[src/rtl/arbiter_rr2.sv]
// Two-requester round-robin arbiter with registered grants, a bounded
// grant-hold time under contention and a pulse flagging forced hand-overs.
module arbiter_rr2 #(
    parameter int unsigned MAX_HOLD = 8
) (
    input  logic clk,
    input  logic reset,
    input  logic req_0,
    input  logic req_1,
    output logic gnt_0,
    output logic gnt_1,
    output logic preempt
);

    localparam int unsigned HOLD_W = (MAX_HOLD > 1) ? $clog2(MAX_HOLD) : 1;
    localparam logic [HOLD_W-1:0] HOLD_MAX = HOLD_W'(MAX_HOLD - 1);

    typedef enum logic [1:0] {
        ST_IDLE = 2'd0,
        ST_GNT0 = 2'd1,
        ST_GNT1 = 2'd2
    } state_t;

    state_t              r_state;
    state_t              w_state_nxt;
    logic                r_last;
    logic                w_last_nxt;
    logic [HOLD_W-1:0]   r_hold_cnt;
    logic [HOLD_W-1:0]   w_hold_cnt_nxt;
    logic                r_gnt_0;
    logic                r_gnt_1;
    logic                r_preempt;
    logic                w_gnt_0_nxt;
    logic                w_gnt_1_nxt;
    logic                w_preempt_nxt;
    logic                w_force;
    logic                w_hold_sat;

    assign w_hold_sat = (r_hold_cnt == HOLD_MAX);

    // State, pointer, hold counter and output flops; reset wins over everything.
    always_ff @(posedge clk) begin
        if (!reset) begin
            r_state    <= ST_IDLE;
            r_last     <= 1'b1;
            r_hold_cnt <= '0;
            r_gnt_0    <= 1'b0;
            r_gnt_1    <= 1'b0;
            r_preempt  <= 1'b0;
        end else begin
            r_state    <= w_state_nxt;
            r_last     <= w_last_nxt;
            r_hold_cnt <= w_hold_cnt_nxt;
            r_gnt_0    <= w_gnt_0_nxt;
            r_gnt_1    <= w_gnt_1_nxt;
            r_preempt  <= w_preempt_nxt;
        end
    end

    // Next-state selection; w_force marks a hand-over caused by the hold limit.
    always_comb begin
        w_state_nxt = r_state;
        w_force     = 1'b0;
        case (r_state)
            ST_IDLE: begin
                if (req_0 && req_1) begin
                    w_state_nxt = r_last ? ST_GNT0 : ST_GNT1;
                end else if (req_0) begin
                    w_state_nxt = ST_GNT0;
                end else if (req_1) begin
                    w_state_nxt = ST_GNT1;
                end
            end
            ST_GNT0: begin
                if (!req_0) begin
                    w_state_nxt = req_1 ? ST_GNT1 : ST_IDLE;
                end else if (req_1 && w_hold_sat) begin
                    w_state_nxt = ST_GNT1;
                    w_force     = 1'b1;
                end
            end
            ST_GNT1: begin
                if (!req_1) begin
                    w_state_nxt = req_0 ? ST_GNT0 : ST_IDLE;
                end else if (req_0 && w_hold_sat) begin
                    w_state_nxt = ST_GNT0;
                    w_force     = 1'b1;
                end
            end
            default: begin
                w_state_nxt = ST_IDLE;
            end
        endcase
    end

    // Values loaded into the output, pointer and counter flops at the next edge.
    always_comb begin
        w_gnt_0_nxt    = (w_state_nxt == ST_GNT0);
        w_gnt_1_nxt    = (w_state_nxt == ST_GNT1);
        w_preempt_nxt  = w_force;
        w_last_nxt     = r_last;
        w_hold_cnt_nxt = r_hold_cnt;
        if (w_state_nxt == ST_GNT0 && r_state != ST_GNT0) begin
            w_last_nxt = 1'b0;
        end else if (w_state_nxt == ST_GNT1 && r_state != ST_GNT1) begin
            w_last_nxt = 1'b1;
        end
        if (w_state_nxt == ST_IDLE || w_state_nxt != r_state) begin
            w_hold_cnt_nxt = '0;
        end else if (!w_hold_sat) begin
            w_hold_cnt_nxt = r_hold_cnt + HOLD_W'(1);
        end
    end

    assign gnt_0   = r_gnt_0;
    assign gnt_1   = r_gnt_1;
    assign preempt = r_preempt;

endmodule
[config.mk]
export PLATFORM = ihp-sg13g2
export DESIGN_NAME = arbiter_rr2
export DESIGN_NICKNAME = d
export VERILOG_FILES = /design/src/rtl/arbiter_rr2.sv
export SDC_FILE = /design/constraint.sdc
export NUM_CORES = 1
export LEC_CHECK = 0
export BUFFER_PORTS_ARGS = -buffer_cell sg13g2_buf_2
export CAP_MARGIN = 20
export CORE_AREA = 20 20 83 86
export DETAILED_ROUTE_END_ITERATION = 8
export DIE_AREA = 0 0 103 106
export SLEW_MARGIN = 20
export SYNTH_ARGS = -nofsm -noshare
export SYNTH_HDL_FRONTEND = slang
export SYNTH_SLANG_ARGS = --single-unit
[constraint.sdc]
create_clock -name clk -period 1 [get_ports clk]
set_input_delay 0.25 -clock clk [delete_from_list [all_inputs] [get_ports clk]]
set_output_delay 0.25 -clock clk [all_outputs]
set_load 0.005 [all_outputs]
[ihp-sg13g2_excerpts/config.mk]
# Excerpt of ihp-sg13g2/config.mk
# A value set with ?= is a default, which the design's own settings replace.
export DONT_USE_CELLS += \
sg13g2_lgcp_1 \
sg13g2_sighold \
sg13g2_slgcp_1 \
sg13g2_dfrbp_2
export IO_PLACER_V ?= Metal2
export IO_PLACER_H ?= Metal3
export CORE_MARGIN ?= 17.5
export PLACE_DENSITY ?= 0.65
export MIN_ROUTING_LAYER    ?= Metal2
export MAX_ROUTING_LAYER    ?= Metal5
[ihp-sg13g2_excerpts/tech.lef]
# Excerpt of ihp-sg13g2/lef/sg13g2_tech.lef
LAYER Metal1
  TYPE ROUTING ;
  DIRECTION HORIZONTAL ;
  PITCH 0.42 ;
  WIDTH 0.16 ;
END Metal1
LAYER Metal2
  TYPE ROUTING ;
  DIRECTION VERTICAL ;
  PITCH 0.48 ;
  WIDTH 0.20 ;
END Metal2
LAYER Metal3
  TYPE ROUTING ;
  DIRECTION HORIZONTAL ;
  PITCH 0.42 ;
  WIDTH 0.20 ;
END Metal3
LAYER Metal4
  TYPE ROUTING ;
  DIRECTION VERTICAL ;
  PITCH 0.48 ;
  WIDTH 0.20 ;
END Metal4
LAYER Metal5
  TYPE ROUTING ;
  DIRECTION HORIZONTAL ;
  PITCH 0.42 ;
  WIDTH 0.20 ;
END Metal5
# Excerpt of ihp-sg13g2/lef/sg13g2_stdcell.lef
SITE CoreSite
  CLASS CORE ;
  SIZE 0.48 BY 3.78 ;
END CoreSite
[ihp-sg13g2_excerpts/setRC.tcl]
# Excerpt of ihp-sg13g2/setRC.tcl
# Resistance in kohm and capacitance in pF, per um of wire. Final timing uses extracted values instead.
set_layer_rc -layer Metal2 -resistance 2.53519E-03 -capacitance 1.69121E-04
set_layer_rc -layer Metal3 -resistance 1.54329E-03 -capacitance 1.82832E-04
set_layer_rc -layer Metal4 -resistance 6.31424E-04 -capacitance 1.66454E-04
set_layer_rc -layer Metal5 -resistance 6.84051E-04 -capacitance 8.57431E-05
set_wire_rc -signal -resistance 2.07259E-03 -capacitance 1.73072E-04
set_wire_rc -clock -resistance 2.48603E-03 -capacitance 1.44812E-04
[ihp-sg13g2_excerpts/cells.lib]
/* An excerpt, not the whole library; the values are those that the flow read. Cells: for some kinds
   of gate, the type with the most total area after synthesis (run 1). Some cells of the worst setup
   path after layout (run 1) are included. Some of that path's arcs have their delay table, with
   only the index points near the path's slews and loads. Everything else is left out. */
/* ihp-sg13g2/lib/sg13g2_stdcell_typ_1p20V_25C.lib */
library (sg13g2_stdcell_typ_1p20V_25C) {
  delay_model : table_lookup;
  capacitive_load_unit (1,pf);
  leakage_power_unit : "1pW";
  time_unit : "1ns";
  voltage_unit : "1V";
  input_threshold_pct_fall : 50;
  input_threshold_pct_rise : 50;
  nom_temperature : 25;
  nom_voltage : 1.2;
  output_threshold_pct_fall : 50;
  output_threshold_pct_rise : 50;
  slew_lower_threshold_pct_fall : 20;
  slew_lower_threshold_pct_rise : 20;
  slew_upper_threshold_pct_fall : 80;
  slew_upper_threshold_pct_rise : 80;
  operating_conditions (sg13g2_stdcell_typ_1p20V_25C) {
    process : 1;
    temperature : 25;
    voltage : 1.2;
  }
  lu_table_template (TIMING_DELAY_7x7ds1) {
    variable_1 : input_net_transition;
    variable_2 : total_output_net_capacitance;
  }
  cell (sg13g2_a221oi_1) {
    area : 14.5152;
    cell_leakage_power : 157.856;
    pin (Y) {
      direction : "output";
      function : "!((A1*A2)+(B1*B2)+C1)";
    }
    pin (A1) {
      direction : "input";
      capacitance : 0.00296655;
      rise_capacitance : 0.00294125;
      fall_capacitance : 0.00299185;
    }
    pin (A2) {
      direction : "input";
      capacitance : 0.00300247;
      rise_capacitance : 0.00305076;
      fall_capacitance : 0.00295419;
    }
    pin (B1) {
      direction : "input";
      capacitance : 0.00292453;
      rise_capacitance : 0.00291621;
      fall_capacitance : 0.00293285;
    }
    pin (B2) {
      direction : "input";
      capacitance : 0.00302059;
      rise_capacitance : 0.00308525;
      fall_capacitance : 0.00295594;
    }
    pin (C1) {
      direction : "input";
      capacitance : 0.0028559;
      rise_capacitance : 0.00293337;
      fall_capacitance : 0.00277843;
    }
  }
  cell (sg13g2_buf_1) {
    area : 7.2576;
    pin (X) {
      direction : "output";
      function : "A";
      timing () {
        related_pin : "A";
        timing_sense : positive_unate;
        timing_type : combinational;
        cell_rise (TIMING_DELAY_7x7ds1) {
          index_1 ("0.0186, 0.0966");
          index_2 ("0.0234, 0.039, 0.0648");
          values ( \
            "0.115315, 0.158891, 0.230819", \
            "0.149228, 0.192875, 0.26469" \
          );
        }
      }
    }
    pin (A) {
      direction : "input";
      capacitance : 0.00226339;
      rise_capacitance : 0.00229273;
      fall_capacitance : 0.00223405;
    }
  }
  cell (sg13g2_buf_2) {
    area : 9.072;
    pin (X) {
      direction : "output";
      function : "A";
      timing () {
        related_pin : "A";
        timing_sense : positive_unate;
        timing_type : combinational;
        cell_rise (TIMING_DELAY_7x7ds1) {
          index_1 ("0.0966, 0.174, 0.3294");
          index_2 ("0.001, 0.0468");
          values ( \
            "0.0935084, 0.164723", \
            "0.117733, 0.190429", \
            "0.152792, 0.229717" \
          );
        }
      }
    }
    pin (A) {
      direction : "input";
      capacitance : 0.00261926;
      rise_capacitance : 0.002663;
      fall_capacitance : 0.00257552;
    }
  }
  cell (sg13g2_dfrbpq_1) {
    area : 48.9888;
    cell_leakage_power : 510.516;
    pin (Q) {
      direction : "output";
      function : "IQ";
      timing () {
        related_pin : "CLK";
        timing_sense : non_unate;
        timing_type : rising_edge;
        cell_rise (TIMING_DELAY_7x7ds1) {
          index_1 ("0.0186, 0.0966, 0.174");
          index_2 ("0.001, 0.0234, 0.039");
          values ( \
            "0.156312, 0.221556, 0.264872", \
            "0.193883, 0.259702, 0.303134", \
            "0.219552, 0.28525, 0.328671" \
          );
        }
      }
    }
    pin (CLK) {
      direction : "input";
      capacitance : 0.00276968;
      rise_capacitance : 0.00296935;
      fall_capacitance : 0.00253673;
    }
    pin (D) {
      direction : "input";
      capacitance : 0.00141962;
      rise_capacitance : 0.00140953;
      fall_capacitance : 0.00142972;
    }
    pin (RESET_B) {
      direction : "input";
      capacitance : 0.00508666;
      rise_capacitance : 0.00509659;
      fall_capacitance : 0.00507838;
    }
    ff (IQ,IQN) {
      clear : "RESET_B'";
      clocked_on : "CLK";
      next_state : "D";
    }
  }
  cell (sg13g2_nand4_1) {
    area : 10.8864;
    cell_leakage_power : 91.5718;
    pin (Y) {
      direction : "output";
      function : "!(A*B*C*D)";
    }
    pin (A) {
      direction : "input";
      capacitance : 0.00287103;
      rise_capacitance : 0.00290247;
      fall_capacitance : 0.00283958;
    }
    pin (B) {
      direction : "input";
      capacitance : 0.00301034;
      rise_capacitance : 0.00310698;
      fall_capacitance : 0.00291369;
    }
    pin (C) {
      direction : "input";
      capacitance : 0.00302907;
      rise_capacitance : 0.00313842;
      fall_capacitance : 0.00291972;
    }
    pin (D) {
      direction : "input";
      capacitance : 0.00299934;
      rise_capacitance : 0.00312127;
      fall_capacitance : 0.00287742;
    }
  }
  cell (sg13g2_nor3_1) {
    area : 9.072;
    cell_leakage_power : 95.0841;
    pin (Y) {
      direction : "output";
      function : "!(A+B+C)";
    }
    pin (A) {
      direction : "input";
      capacitance : 0.00301098;
      rise_capacitance : 0.00297013;
      fall_capacitance : 0.00305182;
    }
    pin (B) {
      direction : "input";
      capacitance : 0.00302226;
      rise_capacitance : 0.00301265;
      fall_capacitance : 0.00303188;
    }
    pin (C) {
      direction : "input";
      capacitance : 0.00289876;
      rise_capacitance : 0.00297618;
      fall_capacitance : 0.00282134;
    }
  }
  cell (sg13g2_o21ai_1) {
    area : 9.072;
    cell_leakage_power : 126.64;
    pin (Y) {
      direction : "output";
      function : "!((A1+A2)*B1)";
    }
    pin (A1) {
      direction : "input";
      capacitance : 0.00337155;
      rise_capacitance : 0.00346418;
      fall_capacitance : 0.00327892;
    }
    pin (A2) {
      direction : "input";
      capacitance : 0.0033406;
      rise_capacitance : 0.00352754;
      fall_capacitance : 0.00315366;
    }
    pin (B1) {
      direction : "input";
      capacitance : 0.00320963;
      rise_capacitance : 0.00329962;
      fall_capacitance : 0.00311964;
    }
  }
}
# After elaboration in Yosys (flattened, before gate mapping)
# Cells that the tools add are included.
# word_totals
out_inout_bits	3
regBits	9
in_bits	4
# op_classes
n_addsub	1
n_reduce_logical	10
n_eq_ne	8
n_mux	18
bitwise_logic	1
# ops
operator	n
two-way mux 2 bit	9
two-way mux 1 bit	7
one-hot mux 2 bit (3 select lines)	1
logical AND 1 bit	5
== test 2 x 1 -> 1 bit, second input constant	2
== test 2 bit, second input constant	2
zero test 2 bit	2
adder 3 x 1 -> 3 bit, second input constant	1
== test 3 bit, second input constant	1
inequality test 2 x 1 -> 1 bit, second input constant	1
inequality test 2 bit	1
inequality test 2 bit, second input constant	1
one-hot mux 1 bit (2 select lines)	1
nonzero test 2 bit	1
OR reduction 2 bit	1
logical OR 1 bit	1
inverter 1 bit	1

# Longest topological paths before layout
# Gate-level depths: netlist (run 1).
# depth
depth_word	9
ltp_mapped	4

# Worst setup path before layout (run 1)
# Ideal clock, no wire load.
# synth_timing
path_kind	reg2reg
start	reg r_hold_cnt[1]
end	reg r_last
arrival_time_ns	0.664
slack_ns	0.212
stages_incl_launch_ff	4
path_cell_list	dfrbpq_1 nand3_1 and4_1 or4_1
# synth_via
elab_chain_len	8
# synth_lines
item	line_no	source
from (decl)	28	logic [HOLD_W-1:0] r_hold_cnt;
from (signal assigned)	53	r_hold_cnt <= w_hold_cnt_nxt;
== test 3 bit *	39	assign w_hold_sat = (r_hold_cnt == HOLD_MAX);
logical AND 1 bit, on equally long branches	85, 77	
two-way mux 2 bit, on equally long branches	85, 77	
two-way mux 2 bit, on equally long branches	83, 75	
one-hot mux 2 bit (3 select lines) *	64	case (r_state)
== test 2 x 1 -> 1 bit / == test 2 bit (equally long branches)	103, 105	
logical AND 1 bit, on equally long branches	103, 105	
two-way mux 1 bit / nonzero test 2 bit (equally long branches)	-	
to (signal assigned)	52	r_last <= w_last_nxt;
to (decl)	26	logic r_last;
# Mark *: on every way between the ends. The rest lies on a longest branch, timed or not.
# A chain may end at the register's enable or synchronous reset.

# Worst setup path after layout (run 1)
# layout_timing
start	reg r_gnt_0, in the netlist gnt_0
end	out gnt_0
# layout_rtl
item	line_no	source
from (decl)	30	logic r_gnt_0;
from (signal assigned)	54	r_gnt_0 <= w_gnt_0_nxt;
to (decl)	10	output logic gnt_0,
# No word-level cell between the ends.

# The excerpt's cells in the synthesized netlist (run 1)
# synth_cell_usage
lib_cell	n	area_um2
dfrbpq_1	7	342.9
nand4_1	5	54.4
nor3_1	4	36.3
a221oi_1	2	29.0
o21ai_1	3	27.2
types not in the excerpt (16)	24	243.1
all cells	45	733.0

# Slew, load and delay along the final worst setup path (run 1)
# Extracted parasitics: loads include the wires, and delays are computed at the effective capacitance, not at the whole load.
# layout_path_start
path_kind	reg2out
launch_clock_arrival_ns	0.1478
# layout_path_arcs
lib_cell	arc	edges	input_wire_delay_ns	input_transition_ns	fanout	output_load_pF	cell_delay_ns
dfrbpq_1	CLK->Q	rise->rise	0.0000	0.0446	4	0.0159	0.2123
buf_1	A->X	rise->rise	0.0001	0.0727	6	0.0245	0.1419
buf_2	A->X	rise->rise	0.0001	0.1063	1	0.0085	0.1082
# layout_path_end
arrival_time_ns	0.6104
required_time_ns	0.7500
slack_ns	0.1396

==> results of run 1 <==
flip-flops by register name (all words and copies together) (netlist names):
name and flops:
gnt_0 1, preempt 1, r_hold_cnt 3, r_last 1, r_state 1
synth_stat cells:
cell | count | share of area, %
a21o_1 | 2 | 3.5
tiehi | 1 | 0.99
and2_1 | 1 | 1.2
or2_1 | 1 | 1.2
or4_1 | 1 | 2.0
nor3_1 | 4 | 5.0
a22oi_1 | 1 | 1.5
nand4_1 | 5 | 7.4
nand3_1 | 1 | 1.2
o21ai_1 | 3 | 3.7
nor2_1 | 1 | 0.99
a221oi_1 | 2 | 4.0
nand2_1 | 3 | 3.0
dfrbpq_1 | 7 | 47
buf_8 | 1 | 3.2
a21oi_1 | 3 | 3.7
inv_1 | 1 | 0.74
nand2b_1 | 2 | 2.5
nor2b_1 | 3 | 3.7
and4_1 | 1 | 2.0
nand3b_1 | 1 | 1.7
kinds of logic after synthesis:
| family | Yosys count | share of synthesized area, % |
|---|---|---|
| other | 1 | 0.990 |
| AND/OR/NAND/NOR | 24 | 31.9 |
| AO/OA/AOI/OAI | 11 | 16.3 |
| buffers and inverters | 2 | 3.96 |
| flip-flops | 7 | 46.8 |
path summary, 6_finish.rpt:
| kind | start | end | slack, ns | cells after the start |
|---|---|---|---|---|
| worst min-delay path | reset | gnt_0$_SDFF_PN0_ | 0.29 | 3 |
| worst max register to register | r_state[1]$_SDFF_PN0_ | r_state[1]$_SDFF_PN0_ | 0.16 | 4 |
| worst max-delay path | gnt_0$_SDFF_PN0_ | gnt_0 | 0.14 | 2 |
| worst min register to register | gnt_0$_SDFF_PN0_ | gnt_0$_SDFF_PN0_ | 0.32 | 1 |
final cells by class:
class                      instances  area (um^2)  area share, %
clock buffer                       3         27.2           3.11
clock inverter                     1         5.44          0.621
inverter                           1         5.44          0.621
multi-input combinational         35          354           40.4
sequential                         7          343           39.1
tie                                7         50.8           5.80
timing repair buffer              11         90.7           10.4
layer usage:
layer   track usage [%]  part of all wire (%)
Metal3             3.62                    47
Metal2             4.60                    51
Metal5                0                     0
Metal4                0                   1.2
tightest hold or removal path, cell delays in order:
cell and delay (ns):
buf_2 0.08, nand2_1 0.04, a221oi_1 0.03
power breakdown:
group          switching [uW]  internal (uW)
clock                    61.8           62.1
sequential               6.06            388
combinational            29.7           25.7
metrics by stage:
step / setup WS, ns / std cells / util [%] / area [um^2] / hold slack [ns]
finish: 0.140 / 65 / 23.2 / 876 / 0.291
global route: 0.0593 / 65 / 23.2 / 876 / 0.280
CTS: 0.122 / 65 / 23.2 / 876 / 0.284
detailed placement: 0.150 / 61 / 22.4 / 844 / 0.315
global placement: 0.159 / 61 / 22.4 / 844 / 0.315
floorplan: 0.212 / 51 / - / 777 / 0.310
==> results_dict.tcl, run 1 <==
set metrics [dict create \
    status "completed" \
    die_area_mm2 0.0109 \
    diodes 0 \
    finalCritPeriodShare_pct 86.0 \
    grt_max_degree 9 \
    required_ns 0.75 \
    place.gp.congestion 0.462 \
    cts_sinks 7 \
    overflow 0 \
    clk_latency_ns 0.15 \
    fin_crit_ns 0.860 \
    drtIter0Drc 11 \
    worst_ep_arrival_time_ns 0.61 \
    die_h_um 106 \
    area_growth_pct 19.6 \
    fmax_ghz 1.16 \
    first_pass_iters 4 \
    grt_pass1_wl_mm 2.32 \
    p_per_area_mw_per_mm2 654 \
    seq_area_frac_synth_pct 46.8 \
    tightest_slew_ns 0.173 \
    initial_core_util_pct 19.4 \
    cts.clk_slew.worst_paths_ns 0.04 \
    num_vias 379 \
    syn-cell-area_um2 733 \
    h-tree-depth 1 \
    vias_per_cell 5.83 \
    setup_tns_ns 0 \
    critPathTopFamily "buffers and inverters" \
    p_leak_uw 0.181 \
    clock_path_buffers 2 \
    root_buffer "buf_2" \
    p_total_uw 573 \
    hold_buffers 0 \
    setup_viol 0 \
    hp-class "in -> reg" \
    post_cts_resized 0 \
    slew_headroom_pct 93.1 \
    antenna_found_initial 0 \
    startpoint_type "flop" \
    rsz0062_at_grt "false" \
    cts_tree "built" \
    drv_fanout 0 \
    drcViolationCount 0 \
    synth.distinct_cells 21 \
    nets 70 \
    wl_metal4_um 16 \
    skew_ns 0.00147 \
    cp_slowest_cell "dfrbpq_1" \
    synth_cells 45 \
    drt-total-wl_mm 1.29 \
    fp.dieW_um 103 \
    track_usage_pct 2.02 \
    cp_max_fo 6 \
    path_class "reg -> out" \
    yosys_warnings 1 \
    fill_cells 274 \
    ant_nets 0 \
    port_buffers 6 \
    grt_pass1_vias 420 \
    irDropWorstVdd_mv 4.83 \
    wire_per_inst_um 19.9 \
    dp_hpwl_mm 1.03 \
    finalMaxSlewViolations 0 \
    std_cell_rows 16 \
    worstPathCellList "buf_1 > buf_2" \
    final_common_cell "buf_2" \
    top_level_ports 7 \
    avgSynthCellArea_um2 16.3 \
    max_stage_delay_ns 0.21 \
    metal3_length_um 613 \
    wl_metal2_um 661 \
    cap_violations 0 \
    worstSetupEndpointType "primary output" \
    numCtsBuffers 3 \
    tap-cell-count 0 \
    drive_gt1_share_pct 13.8 \
    ys_seq_elements 7 \
    crit_buf_inv 2 \
    core_area_mm2 0.00377 \
    post-cts-setup-buffer-count 0 \
    mostFrequentLayoutCells "buf_2 (9), dfrbpq_1 (7), tiehi (7)" \
    hold_viol_final 0 \
]
No activity file was read; power rests on OpenSTA's default activity.
==> inputs of run 2 (changes only) <==
--- a/config.mk
+++ b/config.mk
@@ -8,6 +8,7 @@
 export BUFFER_PORTS_ARGS = -buffer_cell sg13g2_buf_2
 export CAP_MARGIN = 20
 export CORE_AREA = 20 20 83 86
+export CTS_BUF_LIST = sg13g2_buf_8
 export DETAILED_ROUTE_END_ITERATION = 8
 export DIE_AREA = 0 0 103 106
 export SLEW_MARGIN = 20
==> run 2 against run 1 <==
Against the previous run:
- critical path depth increased by 2
- count of clock-buffer cells in the layout unchanged
- routed wire length decreased by 1.3%
- highest routed layer is now Metal3
- design area increased by 5.0%
- maximum frequency increased by 3.5%
- sequential share of layout area decreased by 1.9 points
- register-to-register slack about the same
- clock skew decreased by 0.0014 ns
==> results_dict.tcl, run 2 (synthesis gave the netlist of run 1 again) <==
set metrics [dict create \
    status "completed" \
    wire_per_inst_um 19.6 \
    setup_tns_ns 0 \
    hold_buffers 0 \
    antenna_found_initial 0 \
    clk_latency_ns 0.12 \
    track_usage_pct 2.03 \
    worstPathCellList "buf_1 > nand4_1 > o21ai_1 > a221oi_1" \
    root_buffer "buf_8" \
    overflow 0 \
    p_leak_uw 0.179 \
    grt_pass1_vias 421 \
    place.gp.congestion 0.462 \
    numCtsBuffers 3 \
    core_area_mm2 0.00377 \
    fin_crit_ns 0.831 \
    slew_headroom_pct 93.1 \
    initial_core_util_pct 19.4 \
    hold_viol_final 0 \
    grt_pass1_wl_mm 2.33 \
    cts_tree "built" \
    path_class "reg -> reg" \
    max_stage_delay_ns 0.21 \
    crit_buf_inv 1 \
    first_pass_iters 3 \
    port_buffers 6 \
    skew_ns 0.000109 \
    die_h_um 106 \
    cp_max_fo 8 \
    vias_per_cell 5.89 \
    std_cell_rows 16 \
    grt_max_degree 9 \
    p_per_area_mw_per_mm2 819 \
    tightest_slew_ns 0.174 \
    fin_cells 65 \
    mostFrequentLayoutCells "dfrbpq_1 (7), tiehi (7), buf_2 (6)" \
    worstSetupEndpointType "flop" \
    cp_slowest_cell "dfrbpq_1" \
    regMostFlops "r_hold_cnt" \
    cts.clk_slew.worst_paths_ns 0.02 \
    post_cts_resized 0 \
    hp-class "reg -> reg" \
    irDropWorstVdd_mv 7.51 \
    cts_sinks 7 \
    critPathTopFamily "flip-flops" \
    cap_violations 0 \
    setup_viol 0 \
    drtIter0Drc 11 \
    dp_hpwl_mm 1.03 \
    rsz0062_at_grt "false" \
    area_growth_pct 25.5 \
    die_area_mm2 0.0109 \
    timing.hold.ws_ns 0.314 \
    post-cts-setup-buffer-count 0 \
    nets 70 \
    fp.dieW_um 103 \
    startpoint_type "flop" \
    largest_reg_flops 3 \
    num_vias 383 \
    clock_path_buffers 2 \
    drcViolationCount 0 \
    post-route-util_pct 24.4 \
    finalMaxSlewViolations 0 \
    h-tree-depth 1 \
    worst_ep_arrival_time_ns 0.82 \
    drv_fanout 0 \
    placed_cells 61 \
    drt-total-wl_mm 1.27 \
    drive_gt1_share_pct 13.8 \
    top_level_ports 7 \
    ant_nets 0 \
    finalCritPeriodShare_pct 83.1 \
    required_ns 0.99 \
    fmax_ghz 1.20 \
    p_total_uw 754 \
    diodes 0 \
    tap-cell-count 0 \
]
-- run 2: path summary, 6_finish.rpt --
kind | cells past startpoint | startpoint | slack (ns) | to
max | 4 | r_state[1]$_SDFF_PN0_ | 0.17 | r_state[1]$_SDFF_PN0_
min reg2reg | 1 | gnt_0$_SDFF_PN0_ | 0.31 | gnt_0$_SDFF_PN0_
min | 1 | gnt_0$_SDFF_PN0_ | 0.31 | gnt_0$_SDFF_PN0_
max reg2reg | 4 | r_state[1]$_SDFF_PN0_ | 0.17 | r_state[1]$_SDFF_PN0_
-- run 2: cell type report --
type                    instances  area [um^2]
clock inverters                 1         5.44
fillers                       273         2850
clock buffers                   3         70.8
tie cells                       7         50.8
flip-flops and latches          7          343
multi-input cells              35          354
inverters                       1         5.44
repair buffers                 11         90.7
-- run 2: worst register-to-register path, stage by stage (launching register included) --
cell      delay (ns)
dfrbpq_1        0.21
buf_1           0.17
nand4_1         0.16
o21ai_1         0.07
a221oi_1        0.08
-- run 2: report_power, final --
| part | total, uW | internal [uW] | switching [uW] |
|---|---|---|---|
| clock network | 302 | 223 | 79.2 |
| registers | 396 | 390 | 6.03 |
| logic | 55.5 | 25.7 | 29.8 |
| total | 754 | 638 | 115 |
-- run 2: stage by stage --
stage | cell area [um^2] | worst slack, ns
floorplan | 777 | 0.212
global placement | 844 | 0.159
detailed placement | 844 | 0.150
CTS | 920 | 0.167
global route | 920 | 0.0658
finish | 920 | 0.169
-- run 2: metal layers --
layer   routed length [um]  GRT usage [%]  up-vias
Metal1                   -              -      209
Metal2                 667           4.51      174
Metal3                 606           3.72        0
Metal4                   0              0        0
Metal5                   0              0        -
==> inputs of run 3 (changes only) <==
==> constraint.sdc (replaced) <==
create_clock -name clk -period 0.8 [get_ports clk]
set_input_delay 0.2 -clock clk [delete_from_list [all_inputs] [get_ports clk]]
set_output_delay 0.2 -clock clk [all_outputs]
set_load 0.005 [all_outputs]
==> run 3 against run 2 <==
Against the previous run:
- the flow now finishes with violations (setup timing)
- die area is the same
- utilization grew 1.2 points
- critical endpoint is now r_hold_cnt[0]$_SDFFE_PP0N_
- global-route usage is essentially flat
- first-iteration DRC count grew 27%
- largest power group unchanged
- clock power grew 24%
- hold slack lost 0.047 ns
- critical path type unchanged
- final cell count grew 6.2%
- highest routed layer unchanged
- clock skew grew 0.00059 ns
- largest cell class unchanged
- maximum frequency grew 3.4%
- critical path depth shrank 1
==> results_dict.tcl, run 3 (synthesis gave the netlist of run 1 again) <==
set metrics [dict create \
    p_per_area_mw_per_mm2 982 \
    path_class "reg -> reg" \
    tightest_slew_ns 0.189 \
    slew_headroom_pct 92.5 \
    grt_max_degree 8 \
    wl_metal2_um 700 \
    p_sw_uw 143 \
    area_growth_pct 31.4 \
    vias_per_cell 5.65 \
    cts_sinks 7 \
    worst_ep_arrival_time_ns 0.79 \
    track_usage_pct 2.06 \
    drtIter0Drc 14 \
    dp_hpwl_mm 1.05 \
    cts_tree "built" \
    grt_pass1_wl_mm 2.29 \
    antenna_found_initial 0 \
    metal3_length_um 639 \
    fin_crit_ns 0.804 \
    diodes 0 \
    cp_max_fo 3 \
    die_h_um 106 \
    root_buffer "buf_8" \
    status "finished, violations left" \
    drt-total-wl_mm 1.34 \
    core_area_mm2 0.00377 \
    clock_path_buffers 2 \
    die_area_mm2 0.0109 \
    stdcell_area_um2 963 \
    numCtsBuffers 3 \
    fp.dieW_um 103 \
    overflow 0 \
    drcViolationCount 0 \
    skew_ns 0.000694 \
    worstSetupEndpointType "flop" \
    drv_fanout 0 \
    highest_layer "Metal3" \
    violations "setup timing" \
    ant_nets 0 \
    clkPwrFrac_pct 39.6 \
    combinationalPowerShare_pct 8.2 \
    p_seq_share_pct 52.2 \
    num_vias 390 \
    mostFrequentLayoutCells "buf_2 (12), dfrbpq_1 (7), tiehi (7)" \
    finalCritPeriodShare_pct 101 \
    p_leak_uw 0.178 \
    drive_gt1_share_pct 23.2 \
    p_int_uw 803 \
    final_common_cell "buf_2" \
    post-cts-setup-buffer-count 0 \
    std_cell_rows 16 \
    setup_tns_ns -0.00445 \
    timing.hold.ws_ns 0.266 \
    regMostFlops "r_hold_cnt" \
    postPlaceCellArea_um2 884 \
    tap-cell-count 0 \
    cts.clk_slew.worst_paths_ns 0.02 \
    clk_latency_ns 0.12 \
    nets 74 \
    reg2reg_depth 3 \
    required_ns 0.79 \
    hold_depth 3 \
    pre_cts_ws_ns -0.0169 \
    fin_ws_ns -0.00445 \
    irDropWorstVdd_mv 3.87 \
    wl_metal4_um 0 \
    hold_buffers 0 \
    initial_core_util_pct 19.4 \
    first_pass_iters 4 \
    cap_violations 0 \
    fmax_ghz 1.24 \
    wire_per_inst_um 19.4 \
    top_level_ports 7 \
    largest_reg_flops 3 \
    h-tree-depth 1 \
    post-route-util_pct 25.5 \
    place.gp.congestion 0.462 \
    finalMaxSlewViolations 0 \
    setup_viol 1 \
    port_buffers 6 \
    hp-class "in -> reg" \
    p_sw_share_pct 15.1 \
    hold_viol_final 0 \
    grt_pass1_vias 400 \
    rsz0062_at_grt "true" \
    startpoint_type "flop" \
]
[run 3: power by group through the flow]
stage | Sequential (uW) | Clock, uW | Combinational, uW
after floorplan | 500 | 0 | 45.9
after global placement | 497 | 0 | 75.4
after detailed placement | 497 | 0 | 75.4
after CTS | 494 | 384 | 75.7
after global routing | 495 | 404 | 88.8
final | 494 | 375 | 77.3
[run 3: repair_timing]
action,4_1_cts,5_1_grt
setup endpoints to repair,2,6
resized for setup,0,1
pin swaps,1,6
hold endpoints to repair,0,0
[run 3: worst max-delay path, cell delays in order, from the launching register on]
cell,delay [ns]
dfrbpq_1,0.20
nor2b_1,0.15
nand4_1,0.20
a22oi_1,0.13
[run 3: final timing paths]
kind	startpoint	end	slack (ns)
max reg2reg	gnt_0$_SDFF_PN0_	r_hold_cnt[0]$_SDFFE_PP0N_	-0.004
min	req_1	r_state[1]$_SDFF_PN0_	0.27
max	gnt_0$_SDFF_PN0_	r_hold_cnt[0]$_SDFFE_PP0N_	-0.004
min reg2reg	gnt_0$_SDFF_PN0_	preempt$_SDFF_PN0_	0.38
[run 3: area by class of cell]
type | instances | area [um^2]
Sequential cell | 7 | 343
Clock buffer | 3 | 70.8
Timing Repair Buffer | 15 | 131
Inverter | 1 | 5.44
Clock inverter | 1 | 5.44
Tie cell | 7 | 50.8
Fill cell | 273 | 2810
Multi-Input combinational cell | 35 | 357
[run 3: metal layers]
layer	global-route usage [%]	vias to the layer above
Metal5	0	-
Metal2	4.64	174
Metal4	0	0
Metal3	3.72	0
Metal1	-	216
[run 3: stage by stage]
step / cells / power, uW
floorplan: 51 / 545
global placement: 65 / 572
detailed placement: 65 / 572
CTS: 69 / 954
global route: 69 / 988
finish: 69 / 946
